Note: the PDK is modified. The flow below ran on ASAP7 with modified .lib files, in which the cells' delays, pin capacitances and power were randomly rescaled. The results are therefore not those of the original ASAP7. The other PDK files (.lef, .gds, wire RC) are unchanged.

[src/rtl/arbitro_acumulador_if.sv]
// Requester, datapath-drive and result bundle around arbitro_acumulador.
// master = requesters plus datapath feedback, slave = the arbiter.
interface arbitro_acumulador_if #(
  parameter int DATA_W = 3,
  parameter int SEL_W  = 2,
  parameter int ACC_W  = 6,
  parameter int CNT_W  = 4
);
  logic [1:0]        i_req_valid;
  logic [SEL_W-1:0]  i_req0_sel;
  logic [SEL_W-1:0]  i_req1_sel;
  logic [DATA_W-1:0] i_req0_data1;
  logic [DATA_W-1:0] i_req1_data1;
  logic [DATA_W-1:0] i_req0_data2;
  logic [DATA_W-1:0] i_req1_data2;
  logic [CNT_W-1:0]  i_req0_count;
  logic [CNT_W-1:0]  i_req1_count;
  logic [1:0]        o_req_ready;

  logic [SEL_W-1:0]  o_sel;
  logic [DATA_W-1:0] o_data1;
  logic [DATA_W-1:0] o_data2;
  logic              o_acc_clr;
  logic              o_acc_en;
  logic [ACC_W-1:0]  i_dp_data;
  logic              i_dp_overflow;

  logic [ACC_W-1:0]  o_result;
  logic              o_result_ovf;
  logic              o_done;
  logic              o_done_id;
  logic              o_busy;

  modport master (
    output i_req_valid, i_req0_sel, i_req1_sel, i_req0_data1, i_req1_data1,
           i_req0_data2, i_req1_data2, i_req0_count, i_req1_count,
    input  o_req_ready,
    input  o_sel, o_data1, o_data2, o_acc_clr, o_acc_en,
    output i_dp_data, i_dp_overflow,
    input  o_result, o_result_ovf, o_done, o_done_id, o_busy
  );

  modport slave (
    input  i_req_valid, i_req0_sel, i_req1_sel, i_req0_data1, i_req1_data1,
           i_req0_data2, i_req1_data2, i_req0_count, i_req1_count,
    output o_req_ready,
    output o_sel, o_data1, o_data2, o_acc_clr, o_acc_en,
    input  i_dp_data, i_dp_overflow,
    output o_result, o_result_ovf, o_done, o_done_id, o_busy
  );
endinterface

[src/rtl/arbitro_acumulador.sv]
// Round-robin owner of the shared adder/accumulator datapath; ARB_STICKY_OVF_EN makes overflow sticky over RUN+WAIT.
// Latency: handshake at T -> clear T+1, N accumulate cycles T+2..T+1+N, settle T+2+N, o_done at T+3+N.
// Backpressure: one command in flight; o_req_ready only in IDLE, requesters hold valid until granted.
module arbitro_acumulador #(
  parameter int DATA_W = 3,
  parameter int SEL_W  = 2,
  parameter int ACC_W  = 6,
  parameter int CNT_W  = 4
) (
  input  logic                clock,
  input  logic                i_rst_n,
  arbitro_acumulador_if.slave bus
);

  typedef enum logic [2:0] {
    S_IDLE,
    S_CLEAR,
    S_RUN,
    S_WAIT,
    S_DONE
  } state_t;

  typedef struct packed {
    logic              id;
    logic [SEL_W-1:0]  sel;
    logic [DATA_W-1:0] data1;
    logic [DATA_W-1:0] data2;
    logic [CNT_W-1:0]  count;
  } cmd_t;

  state_t            state;
  state_t            state_nxt;
  cmd_t              cmd;
  cmd_t              req_cmd;
  logic [CNT_W-1:0]  cnt;
  logic              ptr;
  logic              win_id;
  logic              grant_en;
  logic [1:0]        req_rdy;
  logic              xfer;
  logic              ovf_sample;

  logic [ACC_W-1:0]  result;
  logic              result_ovf;
  logic              done_id;

  logic              acc_clr;
  logic              acc_en;
  logic [SEL_W-1:0]  drv_sel;
  logic [DATA_W-1:0] drv_data1;
  logic [DATA_W-1:0] drv_data2;

  // Pointer only breaks ties; a lone requester always wins.
  always_comb begin
    win_id = bus.i_req_valid[1];
    if (&bus.i_req_valid) begin
      win_id = ptr;
    end
  end

  assign grant_en = (state == S_IDLE) && (|bus.i_req_valid);
  assign req_rdy  = grant_en ? (win_id ? 2'b10 : 2'b01) : 2'b00;
  assign xfer     = |(bus.i_req_valid & req_rdy);

  always_comb begin
    req_cmd = '0;
    if (win_id) begin
      req_cmd.id    = 1'b1;
      req_cmd.sel   = bus.i_req1_sel;
      req_cmd.data1 = bus.i_req1_data1;
      req_cmd.data2 = bus.i_req1_data2;
      req_cmd.count = bus.i_req1_count;
    end else begin
      req_cmd.id    = 1'b0;
      req_cmd.sel   = bus.i_req0_sel;
      req_cmd.data1 = bus.i_req0_data1;
      req_cmd.data2 = bus.i_req0_data2;
      req_cmd.count = bus.i_req0_count;
    end
  end

  always_ff @(posedge clock or negedge i_rst_n) begin
    if (!i_rst_n) begin
      state <= S_IDLE;
    end else begin
      state <= state_nxt;
    end
  end

  always_comb begin
    state_nxt = state;
    acc_clr   = 1'b0;
    acc_en    = 1'b0;
    drv_sel   = '0;
    drv_data1 = '0;
    drv_data2 = '0;
    unique case (state)
      S_IDLE: begin
        if (xfer) begin
          state_nxt = S_CLEAR;
        end
      end
      S_CLEAR: begin
        acc_clr   = 1'b1;
        state_nxt = (cmd.count == '0) ? S_WAIT : S_RUN;
      end
      S_RUN: begin
        acc_en    = 1'b1;
        drv_sel   = cmd.sel;
        drv_data1 = cmd.data1;
        drv_data2 = cmd.data2;
        if (cnt <= CNT_W'(1)) begin
          state_nxt = S_WAIT;
        end
      end
      S_WAIT: begin
        state_nxt = S_DONE;
      end
      S_DONE: begin
        state_nxt = S_IDLE;
      end
      default: begin
        state_nxt = S_IDLE;
      end
    endcase
  end

  always_ff @(posedge clock or negedge i_rst_n) begin
    if (!i_rst_n) begin
      cmd <= '0;
      cnt <= '0;
      ptr <= 1'b0;
    end else begin
      if (xfer) begin
        cmd <= req_cmd;
        cnt <= req_cmd.count;
        ptr <= ~win_id;
      end else if (state == S_RUN) begin
        cnt <= cnt - CNT_W'(1);
      end
    end
  end

`ifdef ARB_STICKY_OVF_EN
  logic sticky_ovf;

  always_ff @(posedge clock or negedge i_rst_n) begin
    if (!i_rst_n) begin
      sticky_ovf <= 1'b0;
    end else if (state == S_CLEAR) begin
      sticky_ovf <= 1'b0;
    end else if ((state == S_RUN) || (state == S_WAIT)) begin
      sticky_ovf <= sticky_ovf | bus.i_dp_overflow;
    end
  end

  // The WAIT-cycle sample joins the flag on the same edge it is captured.
  assign ovf_sample = sticky_ovf | bus.i_dp_overflow;
`else
  assign ovf_sample = bus.i_dp_overflow;
`endif

  always_ff @(posedge clock or negedge i_rst_n) begin
    if (!i_rst_n) begin
      result     <= '0;
      result_ovf <= 1'b0;
      done_id    <= 1'b0;
    end else if (state == S_WAIT) begin
      result     <= bus.i_dp_data;
      result_ovf <= ovf_sample;
      done_id    <= cmd.id;
    end
  end

  assign bus.o_req_ready  = req_rdy;
  assign bus.o_sel        = drv_sel;
  assign bus.o_data1      = drv_data1;
  assign bus.o_data2      = drv_data2;
  assign bus.o_acc_clr    = acc_clr;
  assign bus.o_acc_en     = acc_en;
  assign bus.o_result     = result;
  assign bus.o_result_ovf = result_ovf;
  assign bus.o_done       = (state == S_DONE);
  assign bus.o_done_id    = done_id;
  assign bus.o_busy       = (state != S_IDLE);

  a_ready_onehot: assert property (@(posedge clock) disable iff (!i_rst_n)
    $onehot0(req_rdy));
  a_no_grant_busy: assert property (@(posedge clock) disable iff (!i_rst_n)
    (state != S_IDLE) |-> (req_rdy == 2'b00));
  a_clear_single: assert property (@(posedge clock) disable iff (!i_rst_n)
    (state == S_CLEAR) |=> (state != S_CLEAR));
  a_done_single: assert property (@(posedge clock) disable iff (!i_rst_n)
    (state == S_DONE) |=> (state == S_IDLE));

endmodule

[src/flat_wrapper.sv]
// flat-port wrapper written by rule: the top's interface ports become plain ports
module arbitro_acumulador_flat 
#(
  parameter int DATA_W = 3,
  parameter int SEL_W  = 2,
  parameter int ACC_W  = 6,
  parameter int CNT_W  = 4
)
  (clock, i_rst_n, bus_i_req_valid, bus_i_req0_sel, bus_i_req1_sel, bus_i_req0_data1, bus_i_req1_data1, bus_i_req0_data2, bus_i_req1_data2, bus_i_req0_count, bus_i_req1_count, bus_o_req_ready, bus_o_sel, bus_o_data1, bus_o_data2, bus_o_acc_clr, bus_o_acc_en, bus_i_dp_data, bus_i_dp_overflow, bus_o_result, bus_o_result_ovf, bus_o_done, bus_o_done_id, bus_o_busy);
  arbitro_acumulador_if #(.DATA_W(DATA_W), .SEL_W(SEL_W), .ACC_W(ACC_W), .CNT_W(CNT_W)) bus_i ();
  input  logic clock;
  input  logic i_rst_n;
  input wire logic [$bits(bus_i.i_req_valid)-1:0] bus_i_req_valid;
  input wire logic [$bits(bus_i.i_req0_sel)-1:0] bus_i_req0_sel;
  input wire logic [$bits(bus_i.i_req1_sel)-1:0] bus_i_req1_sel;
  input wire logic [$bits(bus_i.i_req0_data1)-1:0] bus_i_req0_data1;
  input wire logic [$bits(bus_i.i_req1_data1)-1:0] bus_i_req1_data1;
  input wire logic [$bits(bus_i.i_req0_data2)-1:0] bus_i_req0_data2;
  input wire logic [$bits(bus_i.i_req1_data2)-1:0] bus_i_req1_data2;
  input wire logic [$bits(bus_i.i_req0_count)-1:0] bus_i_req0_count;
  input wire logic [$bits(bus_i.i_req1_count)-1:0] bus_i_req1_count;
  output wire logic [$bits(bus_i.o_req_ready)-1:0] bus_o_req_ready;
  output wire logic [$bits(bus_i.o_sel)-1:0] bus_o_sel;
  output wire logic [$bits(bus_i.o_data1)-1:0] bus_o_data1;
  output wire logic [$bits(bus_i.o_data2)-1:0] bus_o_data2;
  output wire logic [$bits(bus_i.o_acc_clr)-1:0] bus_o_acc_clr;
  output wire logic [$bits(bus_i.o_acc_en)-1:0] bus_o_acc_en;
  input wire logic [$bits(bus_i.i_dp_data)-1:0] bus_i_dp_data;
  input wire logic [$bits(bus_i.i_dp_overflow)-1:0] bus_i_dp_overflow;
  output wire logic [$bits(bus_i.o_result)-1:0] bus_o_result;
  output wire logic [$bits(bus_i.o_result_ovf)-1:0] bus_o_result_ovf;
  output wire logic [$bits(bus_i.o_done)-1:0] bus_o_done;
  output wire logic [$bits(bus_i.o_done_id)-1:0] bus_o_done_id;
  output wire logic [$bits(bus_i.o_busy)-1:0] bus_o_busy;
  assign bus_i.i_req_valid = bus_i_req_valid;
  assign bus_i.i_req0_sel = bus_i_req0_sel;
  assign bus_i.i_req1_sel = bus_i_req1_sel;
  assign bus_i.i_req0_data1 = bus_i_req0_data1;
  assign bus_i.i_req1_data1 = bus_i_req1_data1;
  assign bus_i.i_req0_data2 = bus_i_req0_data2;
  assign bus_i.i_req1_data2 = bus_i_req1_data2;
  assign bus_i.i_req0_count = bus_i_req0_count;
  assign bus_i.i_req1_count = bus_i_req1_count;
  assign bus_o_req_ready = bus_i.o_req_ready;
  assign bus_o_sel = bus_i.o_sel;
  assign bus_o_data1 = bus_i.o_data1;
  assign bus_o_data2 = bus_i.o_data2;
  assign bus_o_acc_clr = bus_i.o_acc_clr;
  assign bus_o_acc_en = bus_i.o_acc_en;
  assign bus_i.i_dp_data = bus_i_dp_data;
  assign bus_i.i_dp_overflow = bus_i_dp_overflow;
  assign bus_o_result = bus_i.o_result;
  assign bus_o_result_ovf = bus_i.o_result_ovf;
  assign bus_o_done = bus_i.o_done;
  assign bus_o_done_id = bus_i.o_done_id;
  assign bus_o_busy = bus_i.o_busy;
  arbitro_acumulador #(.DATA_W(DATA_W), .SEL_W(SEL_W), .ACC_W(ACC_W), .CNT_W(CNT_W)) u_core (.clock(clock), .i_rst_n(i_rst_n), .bus(bus_i));
endmodule
[config.mk]
export PLATFORM = asap7
export DESIGN_NAME = arbitro_acumulador_flat
export DESIGN_NICKNAME = d
export VERILOG_FILES = /design/src/rtl/arbitro_acumulador_if.sv /design/src/rtl/arbitro_acumulador.sv /design/src/flat_wrapper.sv
export SDC_FILE = /design/constraint.sdc
export NUM_CORES = 1
export LEC_CHECK = 0
export ABC_CLOCK_PERIOD_IN_PS = 168
export BC_NLDM_LIB_FILES = /design/modified/asap7sc7p5t_AO_RVT_FF_nldm_211120.lib /design/modified/asap7sc7p5t_INVBUF_RVT_FF_nldm_220122.lib /design/modified/asap7sc7p5t_OA_RVT_FF_nldm_211120.lib /design/modified/asap7sc7p5t_SIMPLE_RVT_FF_nldm_211120.lib /design/modified/asap7sc7p5t_SEQ_RVT_FF_nldm_220123.lib
export BUFFER_PORTS_ARGS = -buffer_cell BUFx3_ASAP7_75t_R
export CORE_AREA = 1 1 8 8.2
export CORNER = BC
export CTS_BUF_LIST = BUFx8_ASAP7_75t_R BUFx16f_ASAP7_75t_R
export DETAILED_ROUTE_END_ITERATION = 10
export DIE_AREA = 0 0 9 9.2
export GPL_ROUTABILITY_DRIVEN = 0
export PLACE_DENSITY = 0.84
export SYNTH_ARGS = -nofsm -noshare
export SYNTH_HDL_FRONTEND = slang
export SYNTH_SLANG_ARGS = --single-unit
[constraint.sdc]
# times in ps, capacitances in fF
create_clock -name clock -period 168 [get_ports clock]
set_input_delay 33.6 -clock clock [delete_from_list [all_inputs] [get_ports clock]]
set_output_delay 33.6 -clock clock [all_outputs]
set_load 5 [all_outputs]
[asap7_excerpts/config.mk]
# From asap7/config.mk (excerpt)
# A value set with ?= is a default, which the design's own settings replace.
export DONT_USE_CELLS          = *x1p*_ASAP7* *xp*_ASAP7*
export DONT_USE_CELLS          += SDF* ICG*
export IO_PLACER_H             ?= M4
export IO_PLACER_V             ?= M5
export MIN_ROUTING_LAYER       ?= M2
export MIN_CLK_ROUTING_LAYER   ?= M4
export MAX_ROUTING_LAYER       ?= M7
[asap7_excerpts/tech.lef]
# From asap7/lef/asap7_tech_1x_201209.lef (excerpt)
LAYER M1
  TYPE ROUTING ;
  DIRECTION VERTICAL ;
  PITCH 0.036 ;
  WIDTH 0.018 ;
END M1
LAYER M2
  TYPE ROUTING ;
  DIRECTION HORIZONTAL ;
  WIDTH 0.018 ;
  PITCH 0.045 0.036 ;
END M2
LAYER M3
  TYPE ROUTING ;
  DIRECTION VERTICAL ;
  PITCH 0.036 ;
  WIDTH 0.018 ;
END M3
LAYER M4
  TYPE ROUTING ;
  DIRECTION HORIZONTAL ;
  PITCH 0.048 ;
  WIDTH 0.024 ;
END M4
LAYER M5
  TYPE ROUTING ;
  DIRECTION VERTICAL ;
  PITCH 0.048 ;
  WIDTH 0.024 ;
END M5
LAYER M6
  TYPE ROUTING ;
  DIRECTION HORIZONTAL ;
  PITCH 0.064 ;
  WIDTH 0.032 ;
END M6
LAYER M7
  TYPE ROUTING ;
  DIRECTION VERTICAL ;
  PITCH 0.064 ;
  WIDTH 0.032 ;
  TYPE ROUTING ;
  DIRECTION VERTICAL ;
END M7
# From asap7/lef/asap7sc7p5t_28_R_1x_220121a.lef (excerpt)
SITE asap7sc7p5t
  CLASS CORE ;
  SIZE 0.054 BY 0.270 ;
END asap7sc7p5t
[asap7_excerpts/setRC.tcl]
# From asap7/setRC.tcl (excerpt)
# Resistance in kohm and capacitance in fF, per um of wire. Final timing uses extracted values instead.
set_layer_rc -layer M2 -resistance 4.62311E-02 -capacitance 1.84542E-01
set_layer_rc -layer M3 -resistance 3.63251E-02 -capacitance 1.53955E-01
set_layer_rc -layer M4 -resistance 2.03083E-02 -capacitance 1.89434E-01
set_layer_rc -layer M5 -resistance 1.93005E-02 -capacitance 1.71593E-01
set_layer_rc -layer M6 -resistance 1.18619E-02 -capacitance 1.76146E-01
set_layer_rc -layer M7 -resistance 1.25311E-02 -capacitance 1.47030E-01
set_wire_rc -signal -resistance 3.23151E-02 -capacitance 1.73323E-01
set_wire_rc -clock -resistance 5.13971E-02 -capacitance 1.44549E-01
[asap7_excerpts/modified/cells.lib]
/* modified .lib (not the original values) */
/* An excerpt, not the whole library; the values are the modified ones that the flow read. Cells:
   for some kinds of gate, the type with the most total area after synthesis (run 1). It also covers
   part of the worst setup path after layout (run 1). Some of that path's arcs have their delay
   table, with only the index points near the path's slews and loads. The other tables are samples,
   cut to their first index points. All files have the units and conditions of the first. Other
   cells, attributes and tables are omitted. */
/* /design/modified/asap7sc7p5t_AO_RVT_FF_nldm_211120.lib (modified) */
library (asap7sc7p5t_AO_RVT_FF_nldm_211120) {
  delay_model : table_lookup;
  capacitive_load_unit (1,ff);
  leakage_power_unit : "1pW";
  time_unit : "1ps";
  voltage_unit : "1V";
  input_threshold_pct_fall : 50;
  input_threshold_pct_rise : 50;
  nom_voltage : 0.77;
  output_threshold_pct_fall : 50;
  output_threshold_pct_rise : 50;
  slew_lower_threshold_pct_fall : 10;
  slew_lower_threshold_pct_rise : 10;
  slew_upper_threshold_pct_fall : 90;
  slew_upper_threshold_pct_rise : 90;
  lu_table_template (delay_template_7x7_x1) {
    variable_1 : input_net_transition;
    variable_2 : total_output_net_capacitance;
  }
  cell (AO21x1_ASAP7_75t_R) {
    area : 0.08748;
    leakage_power () {
      value : 97.598;
    }
    pin (Y) {
      direction : output;
      function : "(A1 * A2) + (B)";
      timing () {
        related_pin : "A1";
        timing_sense : positive_unate;
        timing_type : combinational;
        cell_rise (delay_template_7x7_x1) {
          index_1 ("5, 10");
          index_2 ("0.72, 1.44, 2.88");
          values ( \
            "7.13719, 8.45385, 10.8122", \
            "7.64539, 8.96419, 11.3194" \
          );
        }
      }
    }
    pin (A1) {
      direction : input;
      capacitance : 0.514607;
    }
    pin (A2) {
      direction : input;
      capacitance : 0.526364;
    }
    pin (B) {
      direction : input;
      capacitance : 0.526604;
    }
  }
}
/* /design/modified/asap7sc7p5t_INVBUF_RVT_FF_nldm_220122.lib (modified) */
library (asap7sc7p5t_INVBUF_RVT_FF_nldm_211120) {
  lu_table_template (delay_template_7x7_x1) {
    variable_1 : input_net_transition;
    variable_2 : total_output_net_capacitance;
  }
  cell (BUFx2_ASAP7_75t_R) {
    area : 0.0729;
    leakage_power () {
      value : 110.463;
    }
    pin (Y) {
      direction : output;
      function : "A";
    }
    pin (A) {
      direction : input;
      capacitance : 0.628976;
    }
  }
  cell (BUFx3_ASAP7_75t_R) {
    area : 0.08748;
    pin (Y) {
      direction : output;
      function : "A";
      timing () {
        related_pin : "A";
        timing_sense : positive_unate;
        timing_type : combinational;
        cell_fall (delay_template_7x7_x1) {
          index_1 ("10, 20, 40");
          index_2 ("1.44, 2.88, 5.76");
          values ( \
            "8.27352, 9.24048, 10.8662", \
            "10.1241, 11.0888, 12.7176", \
            "12.8741, 13.9161, 15.6172" \
          );
        }
      }
    }
    pin (A) {
      direction : input;
      capacitance : 0.755929;
    }
  }
  cell (INVx1_ASAP7_75t_R) {
    area : 0.04374;
    leakage_power () {
      value : 24.7883;
    }
    pin (Y) {
      direction : output;
      function : "!A";
      timing () {
        related_pin : "A";
        timing_sense : negative_unate;
        timing_type : combinational;
        cell_rise (delay_template_7x7_x1) {
          index_1 ("5, 10, 20");
          index_2 ("0.72, 1.44");
          values ( \
            "3.39772, 4.68966", \
            "4.36463, 5.78979", \
            "5.73298, 7.62604" \
          );
        }
      }
    }
    pin (A) {
      direction : input;
      capacitance : 0.786273;
    }
  }
}
/* /design/modified/asap7sc7p5t_OA_RVT_FF_nldm_211120.lib (modified) */
library (asap7sc7p5t_OA_RVT_FF_nldm_211120) {
  lu_table_template (delay_template_7x7_x1) {
    variable_1 : input_net_transition;
    variable_2 : total_output_net_capacitance;
  }
  cell (OA21x2_ASAP7_75t_R) {
    area : 0.10206;
    leakage_power () {
      value : 78.1394;
    }
    pin (Y) {
      direction : output;
      function : "(A1 * B) + (A2 * B)";
      timing () {
        related_pin : "A1";
        timing_sense : positive_unate;
        timing_type : combinational;
        cell_rise (delay_template_7x7_x1) {
          index_1 ("5, 10");
          index_2 ("1.44, 2.88");
          values ( \
            "14.6755, 17.05", \
            "16.0468, 18.4218" \
          );
        }
      }
    }
    pin (A1) {
      direction : input;
      capacitance : 0.680193;
    }
    pin (A2) {
      direction : input;
      capacitance : 0.713339;
    }
    pin (B) {
      direction : input;
      capacitance : 0.699953;
    }
  }
}
/* /design/modified/asap7sc7p5t_SIMPLE_RVT_FF_nldm_211120.lib (modified) */
library (asap7sc7p5t_SIMPLE_RVT_FF_nldm_250407) {
  lu_table_template (delay_template_7x7) {
    variable_1 : input_net_transition;
    variable_2 : total_output_net_capacitance;
  }
  power_lut_template (power_template_7x7) {
    variable_1 : input_transition_time;
    variable_2 : total_output_net_capacitance;
  }
  cell (AND3x1_ASAP7_75t_R) {
    area : 0.08748;
    cell_leakage_power : 43.2031;
    leakage_power () {
      value : 43.2031;
    }
    pin (Y) {
      direction : output;
      function : "(A * B * C)";
      timing () {
        related_pin : "A";
        timing_sense : positive_unate;
        timing_type : combinational;
        cell_rise (delay_template_7x7) {
          index_1 ("5, 10");
          index_2 ("0.72, 1.44");
          values ( \
            "12.3465, 14.3531", \
            "13.3308, 15.3262" \
          );
        }
      }
      internal_power () {
        related_pin : "C";
        rise_power (power_template_7x7) {
          index_1 ("5, 10, 20");
          index_2 ("0.72, 1.44");
          values ( \
            "0.568536, 0.583976", \
            "0.551772, 0.567045", \
            "0.536218, 0.546209" \
          );
        }
      }
    }
    pin (A) {
      direction : input;
      capacitance : 0.744787;
    }
    pin (B) {
      direction : input;
      capacitance : 0.69819;
    }
    pin (C) {
      direction : input;
      capacitance : 0.735775;
    }
  }
  cell (NAND2x1_ASAP7_75t_R) {
    area : 0.08748;
    cell_leakage_power : 89.0878;
    leakage_power () {
      value : 89.0878;
    }
    pin (Y) {
      direction : output;
      function : "(!A) + (!B)";
      timing () {
        related_pin : "A";
        timing_sense : negative_unate;
        timing_type : combinational;
        cell_rise (delay_template_7x7) {
          index_1 ("20, 40");
          index_2 ("0.72, 1.44, 2.88");
          values ( \
            "13.1549, 15.7193, 20.0775", \
            "17.647, 20.9427, 26.6213" \
          );
        }
      }
    }
    pin (A) {
      direction : input;
      capacitance : 1.2732;
    }
    pin (B) {
      direction : input;
      capacitance : 1.27505;
    }
  }
  cell (NOR2x1_ASAP7_75t_R) {
    area : 0.08748;
    cell_leakage_power : 33.4872;
    leakage_power () {
      value : 33.4872;
    }
    pin (Y) {
      direction : output;
      function : "(!A * !B)";
      timing () {
        related_pin : "B";
        timing_sense : negative_unate;
        timing_type : combinational;
        cell_fall (delay_template_7x7) {
          index_1 ("10, 20, 40");
          index_2 ("0.72, 1.44");
          values ( \
            "5.17843, 6.62279", \
            "6.43151, 8.34135", \
            "8.11483, 10.5973" \
          );
        }
      }
      internal_power () {
        related_pin : "B";
        rise_power (power_template_7x7) {
          index_1 ("5, 10, 20");
          index_2 ("0.72, 1.44, 2.88");
          values ( \
            "0.594433, 0.60817, 0.619219", \
            "0.579159, 0.590551, 0.605565", \
            "0.57646, 0.58224, 0.591815" \
          );
        }
      }
    }
    pin (A) {
      direction : input;
      capacitance : 1.07855;
    }
    pin (B) {
      direction : input;
      capacitance : 1.09315;
    }
  }
  cell (OR2x2_ASAP7_75t_R) {
    area : 0.08748;
    pin (Y) {
      direction : output;
      function : "(A) + (B)";
      timing () {
        related_pin : "B";
        timing_sense : positive_unate;
        timing_type : combinational;
        cell_rise (delay_template_7x7) {
          index_1 ("10, 20");
          index_2 ("11.52, 23.04");
          values ( \
            "24.3368, 37.0159", \
            "26.6414, 39.3334" \
          );
        }
      }
    }
    pin (A) {
      direction : input;
      capacitance : 0.470778;
    }
    pin (B) {
      direction : input;
      capacitance : 0.469074;
    }
  }
  cell (OR3x1_ASAP7_75t_R) {
    area : 0.08748;
    cell_leakage_power : 62.6138;
    leakage_power () {
      value : 62.6138;
    }
    pin (Y) {
      direction : output;
      function : "(A) + (B) + (C)";
    }
    pin (A) {
      direction : input;
      capacitance : 0.53603;
    }
    pin (B) {
      direction : input;
      capacitance : 0.502813;
    }
    pin (C) {
      direction : input;
      capacitance : 0.52994;
    }
  }
  cell (TIEHIx1_ASAP7_75t_R) {
    area : 0.04374;
    cell_leakage_power : 0.78701;
    leakage_power () {
      value : 0.78701;
    }
    pin (H) {
      direction : output;
      function : "1";
    }
  }
  cell (XOR2x2_ASAP7_75t_R) {
    area : 0.16038;
    cell_leakage_power : 138.794;
    leakage_power () {
      value : 138.794;
    }
    pin (Y) {
      direction : output;
      function : "(A * !B) + (!A * B)";
      timing () {
        related_pin : "A";
        timing_sense : non_unate;
        timing_type : combinational;
        cell_rise (delay_template_7x7) {
          index_1 ("5, 10, 20");
          index_2 ("1.44, 2.88, 5.76");
          values ( \
            "16.6643, 18.5294, 21.7042", \
            "17.7229, 19.5909, 22.7651", \
            "19.5638, 21.4334, 24.6096" \
          );
        }
      }
    }
    pin (A) {
      direction : input;
      capacitance : 1.05558;
    }
    pin (B) {
      direction : input;
      capacitance : 1.14664;
    }
  }
}
/* /design/modified/asap7sc7p5t_SEQ_RVT_FF_nldm_220123.lib (modified) */
library (asap7sc7p5t_SEQ_RVT_FF_nldm_220123) {
  lu_table_template (delay_template_7x7) {
    variable_1 : input_net_transition;
    variable_2 : total_output_net_capacitance;
  }
  power_lut_template (passive_power_template_7x1) {
    variable_1 : input_transition_time;
  }
  cell (DFFASRHQNx1_ASAP7_75t_R) {
    area : 0.37908;
    leakage_power () {
      value : 217.365;
    }
    pin (QN) {
      direction : output;
      function : "IQN";
      timing () {
        related_pin : "CLK";
        timing_sense : non_unate;
        timing_type : rising_edge;
        cell_fall (delay_template_7x7) {
          index_1 ("5, 10");
          index_2 ("2.88, 5.76, 11.52");
          values ( \
            "28.9891, 34.9617, 44.5939", \
            "29.9426, 35.9134, 45.5453" \
          );
        }
      }
    }
    pin (CLK) {
      direction : input;
      capacitance : 0.578625;
      internal_power () {
        when : "(!D * !RESETN * !SETN * !QN)";
        rise_power (passive_power_template_7x1) {
          index_1 ("5, 10, 20");
          values ( \
            "0.42816, 0.421965, 0.415964" \
          );
        }
      }
    }
    pin (D) {
      direction : input;
      capacitance : 0.716943;
    }
    pin (RESETN) {
      direction : input;
      capacitance : 0.923345;
    }
    pin (SETN) {
      direction : input;
      capacitance : 1.33913;
    }
    ff (IQN,IQNN) {
      clear : "!SETN";
      clocked_on : "CLK";
      next_state : "!D";
      preset : "!RESETN";
    }
  }
}
The following results are with the modified .lib, not the original.
# Cells and area after synthesis (run 1), for the excerpt's cell types
# synth_cell_usage
cell	count	area_um2
DFFASRHQNx1	29	10.993
NOR2x1	22	1.925
AND3x1	13	1.137
AO21x1	11	0.962
OA21x2	8	0.816
INVx1	16	0.700
NAND2x1	5	0.437
BUFx2	5	0.364
XOR2x2	2	0.321
OR3x1	2	0.175
BUFx3	1	0.087
OR2x2	1	0.087
TIEHIx1	1	0.044
other types (17)	33	4.636
all cells	149	22.686

# Worst setup path after layout (run 1), arc by arc
# With extracted wires. A load is pins plus wire; the timer also models wire resistance, so a delay can differ from the table's value at that load.
# layout_launch
kind	register -> output
launch_clk_at_ps	20.9
# layout_path_arcs
cell	arc	edges	wire_delay_in_ps	input_transition_ps	load_fF	arc_delay_ps
DFFASRHQNx1	CLK -> QN	rise -> fall	0.0	6.7	7.77	38.2
NAND2x1	A -> Y	fall -> rise	0.8	32.8	1.11	17.6
OR2x2	B -> Y	rise -> rise	0.1	18.6	13.90	28.0
NOR2x1	B -> Y	rise -> fall	2.3	39.7	1.01	9.0
BUFx3	A -> Y	fall -> fall	0.1	10.3	5.14	10.4
# layout_capture
arrival_ps	127.9
t_required_ps	134.4
path_slack_ps	6.5

The following results are with the modified .lib, not the original.
==> results of run 1 <==
[placed cells by master (no fill, tap or decap), types with 6 or more instances in the layout]
cell type / n
AND3x1: 13
AO21x1: 11
OA21x2: 8
NOR2x1: 22
BUFx3: 60
INVx1: 17
BUFx8: 6
DFFASRHQNx1: 29
TIEHIx1: 29
[how the worst max path moves through the flow]
stage / from / to / slack (ps)
2_1_floorplan: u_core.state[0]$_DFFE_PN0P_ / bus_o_data1[0] / 42
3_3_place_gp: u_core.state[2]$_DFFE_PN0P_ / bus_o_acc_en / 30
3_5_place_dp: u_core.state[2]$_DFFE_PN0P_ / bus_o_acc_en / 29
4_1_cts: u_core.state[2]$_DFFE_PN0P_ / bus_o_acc_en / 7
5_1_grt: u_core.state[2]$_DFFE_PN0P_ / bus_o_sel[1] / 2
6_report: u_core.state[2]$_DFFE_PN0P_ / bus_o_data2[2] / 7
[cells by family (layout without fill, tap and decap cells)]
logic type,after synthesis,count (layout),synth area share [%]
AOI/OAI and AO/OA,39,39,21.1
and+or+nand+nor,51,51,21.2
xor gates and xnor gates,3,3,2.19
DFF,29,29,48.5
buffers and inverters,26,86,6.88
other,1,29,0.193
[flip-flops by register name, indices dropped and copies added (netlist names)]
signal	cells
u_core.state	3
u_core.ptr	1
u_core.cnt	4
u_core.bus.o_result	6
u_core.bus.o_done_id	1
u_core.cmd	13
u_core.bus.o_result_ovf	1
[through the flow]
stage                     cells  setup WS [ps]  util, %  power, W
after detailed placement    281           29.3     61.2   0.00183
after CTS                   289           6.91     63.6   0.00214
after floorplan             177           41.5        -   0.00161
after global placement      281           30.1     61.2   0.00182
final                       289           6.51     63.6   0.00213
after global routing        289           1.50     63.6   0.00220
[area by class of cell]
cell class,count,area (um2),share of cell area [%]
tap,52,1.52,4.88
clock buffer,6,1.05,3.38
inverter,18,0.816,2.63
multi-input combinational,93,10.1,32.4
timing repair buffer,60,5.25,16.9
clock inverter,2,0.117,0.375
tie,29,1.27,4.08
sequential,29,11.0,35.3
[power by group through the flow]
stage | sequential, W | clock, W | combinational [W]
2_1_floorplan | 0.000713 | 0 | 0.000895
3_3_place_gp | 0.000734 | 0 | 0.00109
3_5_place_dp | 0.000737 | 0 | 0.00110
4_1_cts | 0.000733 | 0.000310 | 0.00110
5_1_grt | 0.000743 | 0.000319 | 0.00113
6_report | 0.000732 | 0.000308 | 0.00109
[cells in the mapped netlist (all sizes together), types with 2 or more instances]
library cell,n
AOI211,3
AO221,6
AND3,14
AO21,11
AND4,2
AO211,2
XOR2,2
AND2,3
NOR2,22
BUF,8
OA21,8
NAND2,7
DFFASRHQN,29
AOI21,5
INV,18
OR3,2
[metal layers]
layer	global-route usage [%]	part of all wire (%)	vias up
M4	4.29	12	29
M2	14.2	32	876
M3	14.5	50	119
M7	0	0	-
M6	0	0	0
M1	-	-	643
M5	2.74	4.8	0
[worst reg2reg max path, stage by stage, from the launching register on]
cell and delay [ps]:
DFFASRHQNx1 38, NAND2x1 18, OR2x2 28, INVx2 11, XNOR2x1 7, OA21x2 15
==> metrics.cfg, run 1 <==
[sta]
hold_violations = 0
maxSlewViolCount = 0
timing.fmax_mhz = 6190
rsz0062_at_grt = false
setup_viol = 0
period_minus_slack_ps = 161
finalSetupTns_ps = 0
tightest_slew_ps = 51.8
whs_ps = 17.7
post-route-period-util_pct = 96.1
fin_worst_skew_ps = 1.17
relSlewSlack_pct = 83.8

[global_route]
grt_start_max_net_pins = 30
grt_pass1_wl_um = 750
grt_pass1_vias = 1658
grt.overflow.total = 0
grt_usage_pct = 7.28

[synthesis]
synth_top_area_share_pct = 48.5
ys.flop_type = DFFASRHQNx1
synth-seq-area-share_pct = 48.5
synthTopCellsByArea = DFFASRHQNx1 48%, NOR2x1 8.5%, AND3x1 5.0%
postSynthAreaPerCell_um2 = 0.152
yosysUniqueCellTypes = 30
synth_area_um2 = 22.7
synthArstFlopShare_pct = 100
synth_top_area_cell = DFFASRHQNx1
synth_seq_cells = 29
synth_cells = 149
synth_warnings = 1

[power_and_ir_drop]
clockPowerShare_pct = 14.4
pwr-share-comb_pct = 51.3
p_per_area_nw_per_um2 = 68600
net-switching-power_w = 0.000735
pwr-share-seq_pct = 34.3
p_leak_nw = 16.3
p_sw_share_pct = 34.4
peakVddDrop_mv = 12.2
p_int_w = 0.00140

[drt]
route.m4.wl_um = 57
routed_wirelength_um = 458
drt_iter0_drc = 47
ant_nets = 0
vias_per_cell = 5.77
wire_per_inst_um = 1.58
first_pass_iters = 4
wl_m3_um = 229
via_count = 1667
drcViolationCount = 0
wl_m2_um = 148

[worst_setup_path]
r2r_setup_slack_ps = 42
arrival_ps = 128
crit_family = simple AND/OR/NAND/NOR gates
max_stage_delay_ps = 38
crit_type = reg2out
cpMaxStageDelayCell = DFFASRHQNx1
reg2regPathDepth = 5
endpoint_kind = primary output
cp-start-kind = register
r2r-end = u_core.cnt[0]$_DFFE_PN0P_
crit_fanout = 11
cp.depth = 4
crit_required_ps = 134
crit_chain = NAND2x1, OR2x2, NOR2x1, BUFx3
crit_buf_inv = 1
reg2reg_from = u_core.state[2]$_DFFE_PN0P_

[placement]
numPortBuffers = 56
dpl.hpwl_um = 355
placed_area_um2 = 29.9

[die]
fp.dieW_um = 9
coreArea_um2 = 48.9
fp.dieH_um = 9.20
start_util_pct = 46.4
die-area_um2 = 82.8
rows = 26
ios = 57

[outcome]
outcome = completed

[clocking]
cts.reportedPaths.clkPinSlew_ps = 7
numCtsBuffers = 5
cts_setup_buffers = 0
cts_hold_buf = 0
cts_tree = done
htree_levels = 2
clock_sinks = 29
cts_resized = 0
clockBufferDepth = 2
clkLatencyLatePin_ps = 21
clockRootBuffer = BUFx8

[final_layout]
layout-drive-gt1-share_pct = 40.5
nets = 271
n_antenna_cell = 0
area.growth.synth_to_final_pct = 37.1
fillers = 254
fin_area_um2 = 31.1

[run]
cap_violations = 0

[min_path]
min_path_type = in2async

Note: power is estimated with default switching activity, not from simulation.
==> run 2: changes to the inputs <==
--- a/config.mk
+++ b/config.mk
@@ -8,13 +8,14 @@
 export ABC_CLOCK_PERIOD_IN_PS = 168
 export BC_NLDM_LIB_FILES = /design/modified/asap7sc7p5t_AO_RVT_FF_nldm_211120.lib /design/modified/asap7sc7p5t_INVBUF_RVT_FF_nldm_220122.lib /design/modified/asap7sc7p5t_OA_RVT_FF_nldm_211120.lib /design/modified/asap7sc7p5t_SIMPLE_RVT_FF_nldm_211120.lib /design/modified/asap7sc7p5t_SEQ_RVT_FF_nldm_220123.lib
 export BUFFER_PORTS_ARGS = -buffer_cell BUFx3_ASAP7_75t_R
-export CORE_AREA = 1 1 8 8.2
+export CORE_AREA = 1 1 7.5 7.7
 export CORNER = BC
 export CTS_BUF_LIST = BUFx8_ASAP7_75t_R BUFx16f_ASAP7_75t_R
 export DETAILED_ROUTE_END_ITERATION = 10
-export DIE_AREA = 0 0 9 9.2
+export DIE_AREA = 0 0 8.5 8.7
 export GPL_ROUTABILITY_DRIVEN = 0
-export PLACE_DENSITY = 0.84
+export PLACE_DENSITY = 0.94
+export RECOVER_POWER = 50
 export SYNTH_ARGS = -nofsm -noshare
 export SYNTH_HDL_FRONTEND = slang
 export SYNTH_SLANG_ARGS = --single-unit
The following results are with the modified .lib, not the original.
==> run 2 against run 1 <==
Against the previous run:
- critical path depth unchanged
- sequential cell count unchanged
- die area down 11%
- highest routed layer unchanged
- critical endpoint is now bus_o_sel[0]
==> metrics.cfg, run 2 (synthesis results as in run 1) <==
[worst_setup_path]
crit_buf_inv = 1  ; unchanged
r2r-end = u_core.cmd[3]$_DFFE_PN0P_  ; was u_core.cnt[0]$_DFFE_PN0P_
crit_fanout = 11  ; unchanged
cp.depth = 4  ; unchanged
reg2reg_from = u_core.state[2]$_DFFE_PN0P_  ; unchanged
crit_chain = NAND2x1, OR2x2, NOR2x1, BUFx3  ; unchanged
crit_required_ps = 134  ; about the same
max_stage_delay_ps = 39  ; was 38 ps
reg2regPathDepth = 4  ; was 5
crit_start = u_core.state[2]$_DFFE_PN0P_  ; unchanged
endpoint_kind = primary output  ; unchanged
crit_type = reg2out  ; unchanged
cp-start-kind = register  ; unchanged
arrival_ps = 129  ; was 128 ps
r2r_setup_slack_ps = 31  ; was 42 ps
cpMaxStageDelayCell = DFFASRHQNx1  ; unchanged
crit_family = simple AND/OR/NAND/NOR gates  ; unchanged
cp-endpoint = bus_o_sel[0]  ; was bus_o_data2[2]

[global_route]
grt_use_m2_pct = 15.6  ; was 14.2%
grt_pass1_wl_um = 738  ; was 750 um
grt_usage_pct = 8.06  ; was 7.28%
grt_pass1_vias = 1684  ; was 1658
m3_usage_pct = 15.5  ; was 14.5%
grt.overflow.total = 0  ; unchanged
grt_start_max_net_pins = 30  ; unchanged
grt.busiest_layer = M2  ; was M3
gr-usage-m4_pct = 5.30  ; was 4.29%

[min_path]
min_path_type = in2reg  ; was in2async

[sta]
relSlewSlack_pct = 75.0  ; was 83.8%
rsz0062_at_grt = false  ; unchanged
hold_violations = 0  ; unchanged
post-route-period-util_pct = 96.7  ; was 96.1%
whs_ps = 19.2  ; was 17.7 ps
setup_slack_ps = 5.53  ; was 6.51 ps
finalSetupTns_ps = 0  ; unchanged
fin_worst_skew_ps = 1.32  ; was 1.17 ps
maxSlewViolCount = 0  ; unchanged
tightest_slew_ps = 79.9  ; was 51.8 ps
timing.fmax_mhz = 6160  ; was 6190 MHz
setup_viol = 0  ; unchanged
period_minus_slack_ps = 162  ; was 161 ps

[drt]
ant_nets = 0  ; unchanged
routed_wirelength_um = 444  ; was 458 um
drcViolationCount = 0  ; unchanged
via_count = 1702  ; was 1667
wire_per_inst_um = 1.56  ; was 1.58 um
vias_per_cell = 5.99  ; was 5.77
drt_iter0_drc = 28  ; was 47
first_pass_iters = 4  ; unchanged

[clocking]
cts_resized = 0  ; unchanged
numCtsBuffers = 5  ; unchanged
clock_sinks = 29  ; unchanged
clockBufferDepth = 2  ; unchanged
cts_setup_buffers = 0  ; unchanged
cts_hold_buf = 0  ; unchanged
htree_levels = 2  ; unchanged
cts.reportedPaths.clkPinSlew_ps = 8  ; was 7 ps
clockRootBuffer = BUFx8  ; unchanged
clkLatencyLatePin_ps = 21  ; about the same
cts_tree = done  ; unchanged

[final_layout]
ff_latch_area_um2 = 11.0  ; unchanged
mostFrequentLayoutCell = BUFx3  ; unchanged
n_antenna_cell = 0  ; unchanged
layout-drive-gt1-share_pct = 40.7  ; was 40.5%
multi_input_area_um2 = 10.1  ; unchanged
fillers = 200  ; was 254
final_cell_mix = 54 x BUFx3, 29 x DFFASRHQNx1, 29 x TIEHIx1  ; was 60 x BUFx3, 29 x DFFASRHQNx1, 29 x TIEHIx1
largest_reg_flops = 13  ; unchanged
area.growth.synth_to_final_pct = 36.5  ; was 37.1%
instances_no_fill = 284  ; was 289
nets = 270  ; was 271
largest-register = u_core.cmd  ; unchanged

[placement]
placed_cells = 276  ; was 281
dpl_worst_slack_ps = 29.1  ; was 29.3 ps
dpl.hpwl_um = 340  ; was 355 um
numPortBuffers = 56  ; unchanged

[die]
die-area_um2 = 74.0  ; was 82.8 um2
fp.dieW_um = 8.50  ; was 9 um
start_util_pct = 54.5  ; was 46.4%
coreArea_um2 = 41.6  ; was 48.9 um2
fp.dieH_um = 8.70  ; was 9.20 um
rows = 24  ; was 26
ios = 57  ; unchanged

[run]
cap_violations = 0  ; unchanged

[power_and_ir_drop]
p_per_area_nw_per_um2 = 69700  ; was 68600 nW/um2
peakVddDrop_mv = 12.9  ; was 12.2 mV
p_leak_nw = 16.2  ; was 16.3 nW

[outcome]
outcome = completed  ; unchanged

[run 2: changes by cell type in the layout (fill, tap and decap cells not counted), sizes merged]
cell,previous run,this run
BUF,66,65
[run 2: final cells by class]
cell class / instances / share of cell area, %
inverters: 18 / 2.64
clock inverters: 2 / 0.377
multi-input cells: 93 / 32.6
tie cells: 29 / 4.10
flip-flops and latches: 29 / 35.5
clock buffers: 6 / 3.86
repair buffers: 59 / 16.4
well taps: 48 / 4.52
[run 2: routing by layer]
| metal | wire length (um) | share of wire (%) |
|---|---|---|
| M2 | 137 | 31 |
| M3 | 214 | 48 |
| M4 | 65 | 15 |
| M5 | 27 | 6.1 |
| M6 | 0 | 0 |
| M7 | 0 | 0 |
[run 2: power breakdown]
group / switching [W] / leakage (nW) / internal [W]
clock network: 0.000114 / 1.43 / 0.000232
registers: 0.000142 / 3.87 / 0.000593
logic: 0.000485 / 10.9 / 0.000591
[run 2: how the worst min path moves through the flow]
stage | startpoint | endpoint | slack, ps | cells after the start
final | bus_i_dp_data[2] | u_core.bus.o_result[2]$_DFFE_PN0P_ | 19 | 2
after global routing | bus_i_dp_data[5] | u_core.bus.o_result[5]$_DFFE_PN0P_ | 19 | 2
after CTS | bus_i_req0_data1[1] | u_core.cmd[8]$_DFFE_PN0P_ | 19 | 3
after detailed placement | u_core.cmd[4]$_DFFE_PN0P_ | u_core.cmd[4]$_DFFE_PN0P_ | 24 | 1
after global placement | u_core.cmd[8]$_DFFE_PN0P_ | u_core.cmd[8]$_DFFE_PN0P_ | 24 | 1
after floorplan | u_core.cmd[4]$_DFFE_PN0P_ | u_core.cmd[4]$_DFFE_PN0P_ | 23 | 1
[run 2: through the flow]
stage / cell area (um2) / total power [W] / utilization, %
floorplan: 23.9 / 0.00161 / -
global placement: 29.7 / 0.00181 / 71.4
detailed placement: 29.7 / 0.00182 / 71.4
CTS: 31.0 / 0.00217 / 74.5
global route: 31.0 / 0.00221 / 74.4
finish: 31.0 / 0.00216 / 74.4
